$ cat src/rtl/uart_frame_decoder.sv
// Framed-packet decoder (SOF, LEN, payload, CSUM) that emits verified payloads as a tlast-terminated stream.
// Define INTERBYTE_TIMEOUT_EN to abort frames whose inter-byte gap reaches TIMEOUT_CYCLES.
module uart_frame_decoder #(
  parameter int unsigned WORD_LENGTH    = 8,
  parameter int unsigned MAX_LEN        = 32,
  parameter logic [7:0]  SOF_BYTE       = 8'hA5,
  parameter int unsigned TIMEOUT_CYCLES = 100000
) (
  input  logic                   clk,
  input  logic                   resetn,
  input  logic [WORD_LENGTH-1:0] s_axis_tdata,
  input  logic                   s_axis_tvalid,
  output logic                   s_axis_tready,
  output logic [WORD_LENGTH-1:0] m_axis_tdata,
  output logic                   m_axis_tvalid,
  input  logic                   m_axis_tready,
  output logic                   m_axis_tlast,
  output logic                   frame_ok,
  output logic                   frame_err,
  output logic [1:0]             err_code
);

  localparam int unsigned W     = WORD_LENGTH;
  localparam int unsigned IDX_W = (MAX_LEN > 1) ? $clog2(MAX_LEN) : 1;

  localparam logic [2:0] ST_HUNT    = 3'd0;
  localparam logic [2:0] ST_LEN     = 3'd1;
  localparam logic [2:0] ST_PAYLOAD = 3'd2;
  localparam logic [2:0] ST_CSUM    = 3'd3;
  localparam logic [2:0] ST_EMIT    = 3'd4;

  logic [2:0]       state, state_nxt;
  logic [W-1:0]     len, len_nxt;
  logic [W-1:0]     sum, sum_nxt;
  logic [IDX_W-1:0] wr_idx, wr_idx_nxt;
  logic [IDX_W-1:0] rd_idx, rd_idx_nxt, rd_idx_inc;
  logic [W-1:0]     tdata_nxt;
  logic             tvalid_nxt, tlast_nxt, tready_nxt;
  logic             ok_nxt, err_nxt;
  logic [1:0]       code_nxt;
  logic             in_hs, out_hs;
  logic [W-1:0]     payload_mem [MAX_LEN];

`ifdef INTERBYTE_TIMEOUT_EN
  localparam int unsigned GAP_W = $clog2(TIMEOUT_CYCLES + 1);
  logic [GAP_W-1:0] gap_cnt, gap_nxt;
`else
  // TIMEOUT_CYCLES only matters when the gap counter is built
  logic unused_timeout;
  assign unused_timeout = |TIMEOUT_CYCLES;
`endif

  assign in_hs      = s_axis_tvalid & s_axis_tready;
  assign out_hs     = m_axis_tvalid & m_axis_tready;
  assign rd_idx_inc = rd_idx + IDX_W'(1);

  // Next-state and next-output logic
  always_comb begin
    state_nxt  = state;
    len_nxt    = len;
    sum_nxt    = sum;
    wr_idx_nxt = wr_idx;
    rd_idx_nxt = rd_idx;
    tdata_nxt  = m_axis_tdata;
    tvalid_nxt = m_axis_tvalid;
    tlast_nxt  = m_axis_tlast;
    ok_nxt     = 1'b0;
    err_nxt    = 1'b0;
    code_nxt   = err_code;
    case (state)
      ST_HUNT: begin
        if (in_hs && s_axis_tdata == W'(SOF_BYTE)) state_nxt = ST_LEN;
      end
      ST_LEN: begin
        if (in_hs) begin
          len_nxt    = s_axis_tdata;
          sum_nxt    = s_axis_tdata;
          wr_idx_nxt = '0;
          if (s_axis_tdata == '0 || s_axis_tdata > W'(MAX_LEN)) begin
            err_nxt   = 1'b1;
            code_nxt  = 2'd1;
            state_nxt = ST_HUNT;
          end else begin
            state_nxt = ST_PAYLOAD;
          end
        end
      end
      ST_PAYLOAD: begin
        if (in_hs) begin
          sum_nxt = sum + s_axis_tdata;
          if (W'(wr_idx) == len - W'(1)) state_nxt = ST_CSUM;
          else                           wr_idx_nxt = wr_idx + IDX_W'(1);
        end
      end
      ST_CSUM: begin
        if (in_hs) begin
          if (W'(sum + s_axis_tdata) == '0) begin
            ok_nxt     = 1'b1;
            rd_idx_nxt = '0;
            tdata_nxt  = payload_mem[0];
            tvalid_nxt = 1'b1;
            tlast_nxt  = (len == W'(1));
            state_nxt  = ST_EMIT;
          end else begin
            err_nxt   = 1'b1;
            code_nxt  = 2'd2;
            state_nxt = ST_HUNT;
          end
        end
      end
      ST_EMIT: begin
        if (out_hs) begin
          if (m_axis_tlast) begin
            tvalid_nxt = 1'b0;
            tlast_nxt  = 1'b0;
            state_nxt  = ST_HUNT;
          end else begin
            rd_idx_nxt = rd_idx_inc;
            tdata_nxt  = payload_mem[rd_idx_inc];
            tlast_nxt  = (W'(rd_idx_inc) == len - W'(1));
          end
        end
      end
      default: state_nxt = ST_HUNT;
    endcase
`ifdef INTERBYTE_TIMEOUT_EN
    // Gap counter only runs while a frame is being received
    gap_nxt = '0;
    if ((state == ST_LEN || state == ST_PAYLOAD || state == ST_CSUM) && !in_hs) begin
      if (gap_cnt == GAP_W'(TIMEOUT_CYCLES - 1)) begin
        err_nxt   = 1'b1;
        code_nxt  = 2'd3;
        state_nxt = ST_HUNT;
      end else begin
        gap_nxt = gap_cnt + GAP_W'(1);
      end
    end
`endif
    tready_nxt = (state_nxt != ST_EMIT);
  end

  // State and output registers
  always_ff @(posedge clk) begin
    if (!resetn) begin
      state         <= ST_HUNT;
      len           <= '0;
      sum           <= '0;
      wr_idx        <= '0;
      rd_idx        <= '0;
      s_axis_tready <= 1'b0;
      m_axis_tdata  <= '0;
      m_axis_tvalid <= 1'b0;
      m_axis_tlast  <= 1'b0;
      frame_ok      <= 1'b0;
      frame_err     <= 1'b0;
      err_code      <= 2'd0;
`ifdef INTERBYTE_TIMEOUT_EN
      gap_cnt       <= '0;
`endif
    end else begin
      state         <= state_nxt;
      len           <= len_nxt;
      sum           <= sum_nxt;
      wr_idx        <= wr_idx_nxt;
      rd_idx        <= rd_idx_nxt;
      s_axis_tready <= tready_nxt;
      m_axis_tdata  <= tdata_nxt;
      m_axis_tvalid <= tvalid_nxt;
      m_axis_tlast  <= tlast_nxt;
      frame_ok      <= ok_nxt;
      frame_err     <= err_nxt;
      err_code      <= code_nxt;
`ifdef INTERBYTE_TIMEOUT_EN
      gap_cnt       <= gap_nxt;
`endif
    end
  end

  // Payload buffer, readable only after the checksum passes
  always_ff @(posedge clk) begin
    if (state == ST_PAYLOAD && in_hs) payload_mem[wr_idx] <= s_axis_tdata;
  end

endmodule

$ cat config.mk
export PLATFORM = asap7
export DESIGN_NAME = uart_frame_decoder
export DESIGN_NICKNAME = d
export VERILOG_FILES = /design/src/rtl/uart_frame_decoder.sv
export SDC_FILE = /design/constraint.sdc
export NUM_CORES = 1
export LEC_CHECK = 0
export ABC_CLOCK_PERIOD_IN_PS = 1275
export BUFFER_PORTS_ARGS = -buffer_cell BUFx3_ASAP7_75t_R
export CELL_PAD_IN_SITES_DETAIL_PLACEMENT = 0
export CELL_PAD_IN_SITES_GLOBAL_PLACEMENT = 2
export CORE_MARGIN = 1
export CORE_UTILIZATION = 39
export CORNER = TC
export DETAILED_ROUTE_END_ITERATION = 16
export PLACE_DENSITY_LB_ADDON = 0.05
export SLEW_MARGIN = 15
export SYNTH_ARGS = -nofsm -noshare
export SYNTH_HDL_FRONTEND = slang
export SYNTH_SLANG_ARGS = --single-unit
$ cat constraint.sdc
# times in ps, capacitances in fF
create_clock -name clk -period 1275 [get_ports clk]
set_clock_uncertainty 20 [all_clocks]
set_input_delay 127.5 -clock clk [delete_from_list [all_inputs] [get_ports clk]]
set_output_delay 127.5 -clock clk [all_outputs]
set_load 2 [all_outputs]
==> reports/summary.txt, run 1 <==
leakage -> 225 nW
Critical Path AT -> 616 ps
design area -> 220 µm²
post-synthesis cell area -> 215 µm²
layout cell share with drive strength beyond 1 -> 26.8%
Post-Route WL -> 5630 µm
Simple-Gate Fraction of Synth Area -> 21.4%
total CTS buffers -> 19
Setup violations, final -> 0
synth warn -> 1
Most Frequent Cell on Critical Path -> OA211x2
peak supply drop -> 0.874 mV
Tcrit/Tclk final -> 44.0%
layout net count -> 1572
filler instances -> 2634
Worst path slowest cell -> DFFHQNx3
pre-CTS WS -> 673 ps
Yosys reg bits -> 300
worst-skew pair later-pin latency -> 92 ps
max frequency -> 1.78 GHz
count of cell types in the netlist -> 46
Post-CTS Setup Bufs -> 0
global-route wire length before repair -> 8040 µm
fraction of registers with async set/reset -> 0%
cts repair resizes -> 0
crit path cell chain -> BUFx3 > NOR3x2 > NOR2x1 > OA211x2 > OR3x1 > OA211x2 > OA21x2 > AOI21x1 > OA211x2
hold path depth -> 1
power density cells -> 2380 mW/mm²
Die Y -> 25.5 µm
slew margin rel. -> 29.3%
most common flop cell mapped by yosys -> DFFHQNx1
largest family of logic cells by synthesized area -> compound AO/OA/AOI/OAI gates
number of I/O pins -> 27
TritonCTS clock tree -> done
vias post-DR -> 14500
CP Max Fanout -> 33
total chip power -> 0.000524 W
Max stage delay on crit path -> 110 ps
CTS max path bufs -> 3
top cells by area, synth -> DFFHQNx1, AO21x1, NOR2x1
DR pass1 iterations -> 4
diode count -> 0
largest net degree at the start of global routing -> 65
xor and xnor area share after synthesis -> 2.49%
Startpoint Class -> flip-flop
clock slew seen by the registers of the worst setup and hold paths -> 17 ps
hold_buf cts -> 0
Worst setup EP type -> flip-flop
wire per inst -> 3.23 µm
WHS Endpoint -> err_code[0]
Clock Sinks -> 300
Final GP Congestion -> 0.611
sequential-to-total area share from yosys stat -> 40.7%
Worst Tran Pin Value -> 226 ps
Cells after Synth -> 1648
area grow syn2layout -> 2.35%
Final ANT Viol Nets -> 0
reg2reg path depth -> 9
leading area contributor after synthesis -> DFFHQNx1
First DRT Iteration DRCs -> 300
HP Class -> flip-flop to flip-flop
final hold slack -> 39.9 ps
crit path time final -> 560 ps
worst r2r src -> rd_idx[1]
Synth top area share -> 40.7%
post-layout worst setup margin -> 715 ps
outcome -> complete, no violations
synth cell count leaders -> DFFHQNx1, AO21x1, NOR2x1, OA21x2, NAND2x1
r2r setup slk -> 715 ps
Die W -> 25.5 µm
setup repair after global routing missed its margin -> false
Hold Violations, Final -> 0
Critical R2R Capture -> m_axis_tdata[4]
area share of fa/ha/maj cells after synthesis -> 0.278%
Post-Syn Nets -> 1661
WS Path Type -> flip-flop to flip-flop
IO Port Bufs -> 26
max_cap viols -> 0
most numerous cell in the Yosys netlist -> DFFHQNx1
Rows -> 86
min-delay src -> err_code[0]
DRC viols -> 0
Slew Viols, Final -> 0
grt ovf -> 0
Vias/cell -> 8.33
# H-tree levels -> 1
Mean Syn Cell Area -> 0.130 µm²
dpl cell area -> 212 µm²
starting density of the core -> 39.5%
Root Buffer -> BUFx8
CORE AREA -> 544 µm²
HPWL Detailed -> 3560 µm
Compound-Gate Fraction of Synth Area -> 28.3%
die area -> 649 µm²
CP required -> 1331 ps
vias in the first global route -> 12200
Setup TNS -> 0 ps
Total GRT Usage -> 10.2%
[flip-flops by register name, indices dropped and copies added, names as in the netlist]
register,flops
frame_err,1
m_axis_tdata,8
s_axis_tready,1
payload_mem,256
state,3
m_axis_tlast,1
len,8
wr_idx,5
sum,8
rd_idx,5
err_code,2
m_axis_tvalid,1
frame_ok,1
[logic make-up (layout without fill, tap and decap cells)]
family	count (synthesis)	in the layout
buffers and inverters	233	156
adders and majority gates	4	4
and+or+nand+nor	504	504
xor gates and xnor gates	33	33
DFF	300	300
AOI/OAI and AO/OA	574	574
[layer usage]
metal	vias to the layer above	track usage, %	wire length (µm)
M1	5502	-	-
M2	8410	27.3	2690
M3	545	19.4	2570
M4	64	1.32	265
M5	0	1.50	102
M6	0	0	0
M7	-	0	0
[worst max path at each step]
stage | cells past startpoint | slack (ps) | to | start
2_1_floorplan | 12 | 747 | m_axis_tdata[3] | s_axis_tdata[0]
3_3_place_gp | 10 | 679 | m_axis_tdata[5] | s_axis_tdata[0]
3_5_place_dp | 10 | 673 | m_axis_tdata[6] | s_axis_tdata[1]
4_1_cts | 9 | 719 | m_axis_tdata[4] | rd_idx[1]
5_1_grt | 9 | 699 | m_axis_tdata[4] | rd_idx[1]
6_report | 9 | 715 | m_axis_tdata[4] | rd_idx[1]
[power breakdown]
part	switching (W)	total [W]	internal [W]
registers	0.00000115	0.000281	0.000280
logic	0.0000114	0.0000180	0.00000648
clock network	0.000104	0.000225	0.000121
total	0.000117	0.000524	0.000407
[worst max-delay path, delay by kind of cell, from the launching register on]
family,cells,cell delay (ps)
AND/OR/NAND/NOR,3,150
AO/OA/AOI/OAI,5,170
buffers and inverters,1,71
flip-flops,1,110
[through the flow]
| stage | util [%] | cells |
|---|---|---|
| 3_3_place_gp | 38.9 | 1708 |
| 4_1_cts | 40.3 | 1741 |
| 3_5_place_dp | 38.9 | 1708 |
| 5_1_grt | 40.4 | 1743 |
| 6_report | 40.4 | 1743 |
| 2_1_floorplan | - | 1648 |
[placed cells by master (no fill, tap or decap), types with 4 or more instances in the layout]
cell	instances
AO21x1	233
OR4x1	7
AND2x2	42
XNOR2x2	24
OR3x1	46
OA21x2	151
DFFHQNx1	298
AOI21x1	8
OA211x2	63
AO32x1	27
BUFx3	31
AOI211x1	8
OA22x2	22
AO22x1	16
AND5x1	6
NOR2x1	179
OAI21x1	17
NAND2x1	145
AND3x1	27
BUFx16f	16
AND4x1	19
BUFx4f	4
INVx3	4
OR2x2	20
XOR2x2	5
INVx1	86
NAND3x1	5
OA222x2	8
AO221x1	11
[final cells by class]
type                    instances  area, µm²  share of cell area, %
repair buffers                 34       3.15                   1.43
clock buffers                  29       7.32                   3.33
well taps                     172       5.02                   2.28
clock inverters                 4      0.365                  0.166
inverters                      89       3.95                   1.80
flip-flops and latches        300       87.5                   39.8
multi-input cells            1115        113                   51.2
No activity file was read; power rests on OpenSTA's default activity.
==> run 2, diff against run 1 <==
--- a/config.mk
+++ b/config.mk
@@ -5,7 +5,8 @@
 export SDC_FILE = /design/constraint.sdc
 export NUM_CORES = 1
 export LEC_CHECK = 0
-export ABC_CLOCK_PERIOD_IN_PS = 1275
+export ABC_AREA = 1
+export ABC_CLOCK_PERIOD_IN_PS = 490
 export BUFFER_PORTS_ARGS = -buffer_cell BUFx3_ASAP7_75t_R
 export CELL_PAD_IN_SITES_DETAIL_PLACEMENT = 0
 export CELL_PAD_IN_SITES_GLOBAL_PLACEMENT = 2
==> constraint.sdc (replaced) <==
# times in ps, capacitances in fF
create_clock -name clk -period 490 [get_ports clk]
set_clock_uncertainty 20 [all_clocks]
set_input_delay 49 -clock clk [delete_from_list [all_inputs] [get_ports clk]]
set_output_delay 49 -clock clk [all_outputs]
set_load 2 [all_outputs]
==> run 2 against run 1 <==
Total power increased to 2.9 times the previous value. Combinational power rose to 6.9 times the previous value. Flip-flop and latch count unchanged. Critical path type unchanged. Critical endpoint is now m_axis_tdata[2]. Largest cell class unchanged.
==> reports/summary.txt, run 2 <==
outcome -> complete, no violations
setup repair after global routing missed its margin -> false
design area -> 234 µm² (+6.4%)
M2 WL -> 2780 µm (+3.2%)
commonest non-fill, non-tap cells in the layout -> DFFHQNx1, NAND2x1, OA21x2
Clock Sinks -> 300 (unchanged)
Vias/cell -> 8.01 (-3.9%)
most numerous cell in the Yosys netlist -> DFFHQNx1
starting density of the core -> 39.6% (+0.15 points)
leading area contributor after synthesis -> DFFHQNx1
Worst Tran Pin Value -> 172 ps (-53.8 ps)
die area -> 666 µm² (+2.7%)
Tcrit/Tclk final -> 86.9% (+43 points)
Critical Path AT -> 488 ps (-128 ps)
Total GRT Usage -> 10.5% (+0.34 points)
# H-tree levels -> 1 (unchanged)
HPWL Detailed -> 3930 µm (+10%)
CTS max path bufs -> 3 (unchanged)
count of cell types in the netlist -> 44 (-4.3%)
IO Port Bufs -> 26 (unchanged)
Post-Syn Nets -> 1692 (+1.9%)
vias post-DR -> 15000 (+3.1%)
CORE AREA -> 558 µm² (+2.6%)
M3 wire length -> 2800 µm (+9.1%)
post-synthesis cell area -> 221 µm² (+3.0%)
Worst setup EP type -> flip-flop
Slew Viols, Final -> 0 (unchanged)
wire per inst -> 3.18 µm (-1.4%)
First DRT Iteration DRCs -> 317 (+5.7%)
TritonCTS clock tree -> done
global-route wire length before repair -> 8470 µm (+5.5%)
DR pass1 iterations -> 3 (-1)
commonest non-fill, non-tap cell in the layout -> DFFHQNx1
synth cell count leaders -> DFFHQNx1, NAND2x1, OA21x2, NOR2x1, INVx1
synth warn -> 1 (unchanged)
Die Y -> 25.8 µm (+1.4%)
DRC viols -> 0 (unchanged)
layout cell share with drive strength beyond 1 -> 31.3% (+4.5 points)
slew margin rel. -> 46.1% (+17 points)
sequential-to-total area share from yosys stat -> 39.6% (-1.2 points)
HP Class -> input pin to flip-flop
fraction of registers with async set/reset -> 0% (unchanged)
Die W -> 25.8 µm (+1.4%)
largest net degree at the start of global routing -> 48 (-26%)
Hold Violations, Final -> 0 (unchanged)
max frequency -> 2.35 GHz (+32%)
Mean Syn Cell Area -> 0.132 µm² (+1.1%)
CP Max Fanout -> 17 (-48%)
number of I/O pins -> 27 (unchanged)
M4 WL -> 297 µm (+12%)
worst-skew pair later-pin latency -> 94 ps (+2 ps)
most common flop cell mapped by yosys -> DFFHQNx1
WS Path Type -> flip-flop to flip-flop
area grow syn2layout -> 5.81%
Cells after Synth -> 1679 (+1.9%)
Final ANT Viol Nets -> 0 (unchanged)
Rows -> 87 (+1.2%)
crit path time final -> 426 ps (-135 ps)
diode count -> 0 (unchanged)
Startpoint Class -> flip-flop
Root Buffer -> BUFx8
max_cap viols -> 0 (unchanged)
clock slew seen by the registers of the worst setup and hold paths -> 20 ps (+3 ps)
r2r setup slk -> 64 ps (-650 ps)
Post-CTS Setup Bufs -> 0 (unchanged)
CP required -> 553 ps (-778 ps)
peak supply drop -> 2.48 mV (+180%)
Final GP Congestion -> 0.585 (-4.2%)
grt ovf -> 0 (unchanged)
max FFs per register -> 256 (unchanged)
leakage -> 246 nW (+9.3%)
Synth top area share -> 39.6% (-1.2 points)
Setup TNS -> 0 ps (unchanged)
layout net count -> 1695 (+7.8%)
vias in the first global route -> 12600 (+3.3%)
top cells by area, synth -> DFFHQNx1, OA21x2, NAND2x1
total CTS buffers -> 19 (unchanged)
Post-Route WL -> 5950 µm (+5.8%)
cts repair resizes -> 0 (unchanged)
Setup violations, final -> 0 (unchanged)
power density cells -> 6390 mW/mm² (+170%)
dpl cell area -> 225 µm² (+6.0%)
Largest Register -> payload_mem
Yosys reg bits -> 300 (unchanged)
-- run 2: changes by cell type after synthesis, moves of 33 or more --
cell and change:
OR3x1 -33, BUFx2 -54, OAI21x1 +41, AO21x1 -139
OA211x2 -47, OA21x2 +125, NOR2x1 -52, NAND2x1 +132
-- run 2: path summary, 6_finish.rpt --
kind	startpoint	to	cells past startpoint
max	sum[0]	m_axis_tdata[2]	14
max reg2reg	sum[0]	m_axis_tdata[2]	14
min reg2reg	m_axis_tlast	m_axis_tlast	1
min	s_axis_tdata[4]	payload_mem[24][4]	5
-- run 2: power breakdown --
part / internal, W / switching (W) / total [W]
combinational: 0.0000473 / 0.0000779 / 0.000125
clock: 0.000354 / 0.000284 / 0.000638
sequential: 0.000729 / 0.00000253 / 0.000731
total: 0.00113 / 0.000365 / 0.00149
-- run 2: area by class of cell --
type                    count  area (µm²)
clock buffers              27        7.96
multi-input cells        1140         118
well taps                 174        5.07
clock inverters             7       0.671
inverters                 126        5.90
repair buffers             95        8.56
fillers                  2736         324
flip-flops and latches    300        87.5
-- run 2: stage by stage --
stage	cells	hold slack (ps)	worst slack, ps	power, W	util, %
global placement	1824	35.9	71.7	0.000881	40.2
global route	1869	5.24	43.8	0.00153	41.9
CTS	1869	4.85	64.4	0.00150	41.9
floorplan	1679	34.5	96.1	0.000854	-
detailed placement	1824	36.6	69.1	0.000881	40.2
finish	1869	6.91	64.1	0.00149	41.9
-- run 2: repair_timing --
| item | in CTS | in global routing |
|---|---|---|
| setup endpoints to repair | 0 | 0 |
| hold buffers | 11 | 0 |
| endpoints found under the hold margin | 35 | 0 |
-- run 2: per-layer routing --
metal / track usage, % / share of wire, %
M6: 0 / 0
M4: 1.27 / 5.0
M5: 1.25 / 1.2
M7: 0 / 0
M3: 20.7 / 47
M2: 27.7 / 47
-- run 2: kinds of logic (layout without fill, tap and decap cells) --
kind of cell	after synthesis	count (layout)	synth area share, %
compound gates	602	602	30.2
simple gates	509	509	21.2
flops	300	300	39.6
buf+inv	239	255	6.92
xor+xnor	27	27	1.97
fa+ha+maj	2	2	0.152
-- run 2: worst max-delay path, cell delays in order, from the launching register on --
cell and delay, ps:
DFFHQNx1 61, INVx2 18, NAND2x2 17, FAx1 48, INVx1 20, NAND2x1 18, NOR2x1 15, AND2x2 26
OAI21x1 8, NOR2x1 14, NAND3x1 21, OAI21x1 23, NAND3x2 49, AND2x2 39, NOR2x2 11
==> run 3, diff against run 2 <==
--- a/config.mk
+++ b/config.mk
@@ -15,6 +15,7 @@
 export CORNER = TC
 export DETAILED_ROUTE_END_ITERATION = 16
 export PLACE_DENSITY_LB_ADDON = 0.05
+export RECOVER_POWER = 50
 export SLEW_MARGIN = 15
 export SYNTH_ARGS = -nofsm -noshare
 export SYNTH_HDL_FRONTEND = slang
==> run 3 against run 2 <==
Global-route usage did not move. Flip-flop and latch count did not move. Setup slack got worse by 20 ps. Utilization fell by 0.14 points. Die area did not move. Total power barely moved. Highest routed layer unchanged. Non-clock buffer count did not move. Wire length barely moved. Clock power barely moved. Largest cell class unchanged. First-iteration DRC count fell by 1.9%.
==> reports/summary.txt, run 3 (synthesis results as in run 2) <==
cts repair resizes -> 0 (unchanged)
hold_buf cts -> 11 (unchanged)
wire per inst -> 3.18 µm (about the same)
DR pass1 iterations -> 4 (+1)
Tcrit/Tclk final -> 90.9% (+4.0 points)
HPWL Detailed -> 3930 µm (unchanged)
total CTS buffers -> 19 (unchanged)
reg2reg path depth -> 8 (-6)
Worst setup EP type -> flip-flop
largest net degree at the start of global routing -> 48 (unchanged)
Total GRT Usage -> 10.5% (unchanged)
WS Path Type -> flip-flop to flip-flop
Layout Utilization -> 41.8% (-0.14 points)
HP Class -> input pin to flip-flop
# H-tree levels -> 1 (unchanged)
max FFs per register -> 256 (unchanged)
layout net count -> 1695 (unchanged)
Setup violations, final -> 0 (unchanged)
clock slew seen by the registers of the worst setup and hold paths -> 20 ps (about the same)
vias post-DR -> 14900 (-0.24%)
diode count -> 0 (unchanged)
global-route wire length before repair -> 8470 µm (unchanged)
die area -> 666 µm² (unchanged)
Hold Violations, Final -> 0 (unchanged)
power density cells -> 6400 mW/mm² (+0.27%)
Critical R2R Capture -> payload_mem[4][5]
Slew Viols, Final -> 0 (unchanged)
WHS Endpoint -> payload_mem[24][4]
Clock Sinks -> 300 (unchanged)
DRC viols -> 0 (unchanged)
worst-skew pair later-pin latency -> 94 ps (about the same)
CP required -> 546 ps (-6 ps)
crit path time final -> 446 ps (+19.6 ps)
area grow syn2layout -> 5.47%
max_cap viols -> 0 (unchanged)
Final ANT Viol Nets -> 0 (unchanged)
Die Y -> 25.8 µm (unchanged)
commonest non-fill, non-tap cells in the layout -> DFFHQNx1, NAND2x1, OA21x2
Setup TNS -> 0 ps (unchanged)
slew margin rel. -> 45.9% (-0.26 points)
min-delay src -> s_axis_tdata[4]
commonest non-fill, non-tap cell in the layout -> DFFHQNx1
max frequency -> 2.24 GHz (-4.4%)
Final GP Congestion -> 0.585 (unchanged)
CTS max path bufs -> 3 (unchanged)
setup repair after global routing missed its margin -> false
layout cell share with drive strength beyond 1 -> 30.7% (-0.59 points)
Vias/cell -> 7.99 (-0.24%)
Root Buffer -> BUFx8
Die W -> 25.8 µm (unchanged)
Critical Path AT -> 502 ps (+13 ps)
leakage -> 244 nW (-0.85%)
Largest Register -> payload_mem
vias in the first global route -> 12600 (unchanged)
hold path depth -> 5 (unchanged)
CP Max Fanout -> 16 (-1)
number of I/O pins -> 27 (unchanged)
First DRT Iteration DRCs -> 311 (-1.9%)
Rows -> 87 (unchanged)
TritonCTS clock tree -> done
IO Port Bufs -> 26 (unchanged)
Startpoint Class -> flip-flop
CORE AREA -> 558 µm² (unchanged)
Post-CTS Setup Bufs -> 0 (unchanged)
worst r2r src -> state[2]
peak supply drop -> 2.49 mV (+0.24%)
r2r setup slk -> 44 ps (-20 ps)
grt ovf -> 0 (unchanged)
outcome -> complete, no violations
Worst Tran Pin Value -> 173 ps (+0.826 ps)
starting density of the core -> 39.6% (unchanged)
Post-Route WL -> 5950 µm (about the same)
## run 3: report_power, final
part / switching, W / total, W / internal (W) / leakage [nW]
Combinational: 0.0000778 / 0.000125 / 0.0000465 / 167
Clock: 0.000284 / 0.000638 / 0.000354 / 13.3
Sequential: 0.00000248 / 0.000731 / 0.000729 / 64.1
Total: 0.000365 / 0.00149 / 0.00113 / 244
## run 3: how the worst max path moves through the flow
stage | end | slack [ps] | startpoint | cells past startpoint
after CTS | m_axis_tdata[2] | 64 | sum[0] | 14
after global routing | payload_mem[8][4] | 30 | state[2] | 8
after global placement | m_axis_tdata[2] | 72 | sum[0] | 14
after floorplan | m_axis_tdata[1] | 96 | sum[0] | 15
after detailed placement | m_axis_tdata[2] | 69 | sum[0] | 14
final | payload_mem[4][5] | 44 | state[2] | 8
## run 3: final cells by class
type	instances	area, µm²
Timing Repair Buffer	95	8.22
Inverter	126	5.83
Clock inverter	7	0.671
Clock buffer	27	7.96
Fill cell	2748	325
Multi-Input combinational cell	1140	118
Sequential cell	300	87.5
Tap cell	174	5.07
## run 3: stage by stage
stage               std cells  worst slack (ps)  hold slack (ps)  area [µm²]  power [W]
floorplan                1679              96.1             34.5         221   0.000854
global placement         1824              71.7             35.9         225   0.000881
detailed placement       1824              69.1             36.6         225   0.000881
CTS                      1869              64.4             4.85         234    0.00150
global route             1869              29.8             5.24         233    0.00153
finish                   1869              44.5             7.65         233    0.00149
## run 3: layer usage
metal / wire (µm) / vias up / GRT usage [%]
M7: 0 / - / 0
M6: 0 / 0 / 0
M5: 74 / 0 / 1.25
M4: 294 / 59 / 1.27
M3: 2800 / 540 / 20.7
M2: 2780 / 8707 / 27.7
M1: - / 5629 / -
## run 3: critical path: stages, from the launching register on
cell	delay (ps)
DFFHQNx1	65
INVx1	44
OR3x1	46
NOR2x1	35
INVx1	42
NOR2x2	43
NAND2x1	70
NAND2x1	31
OA21x2	26
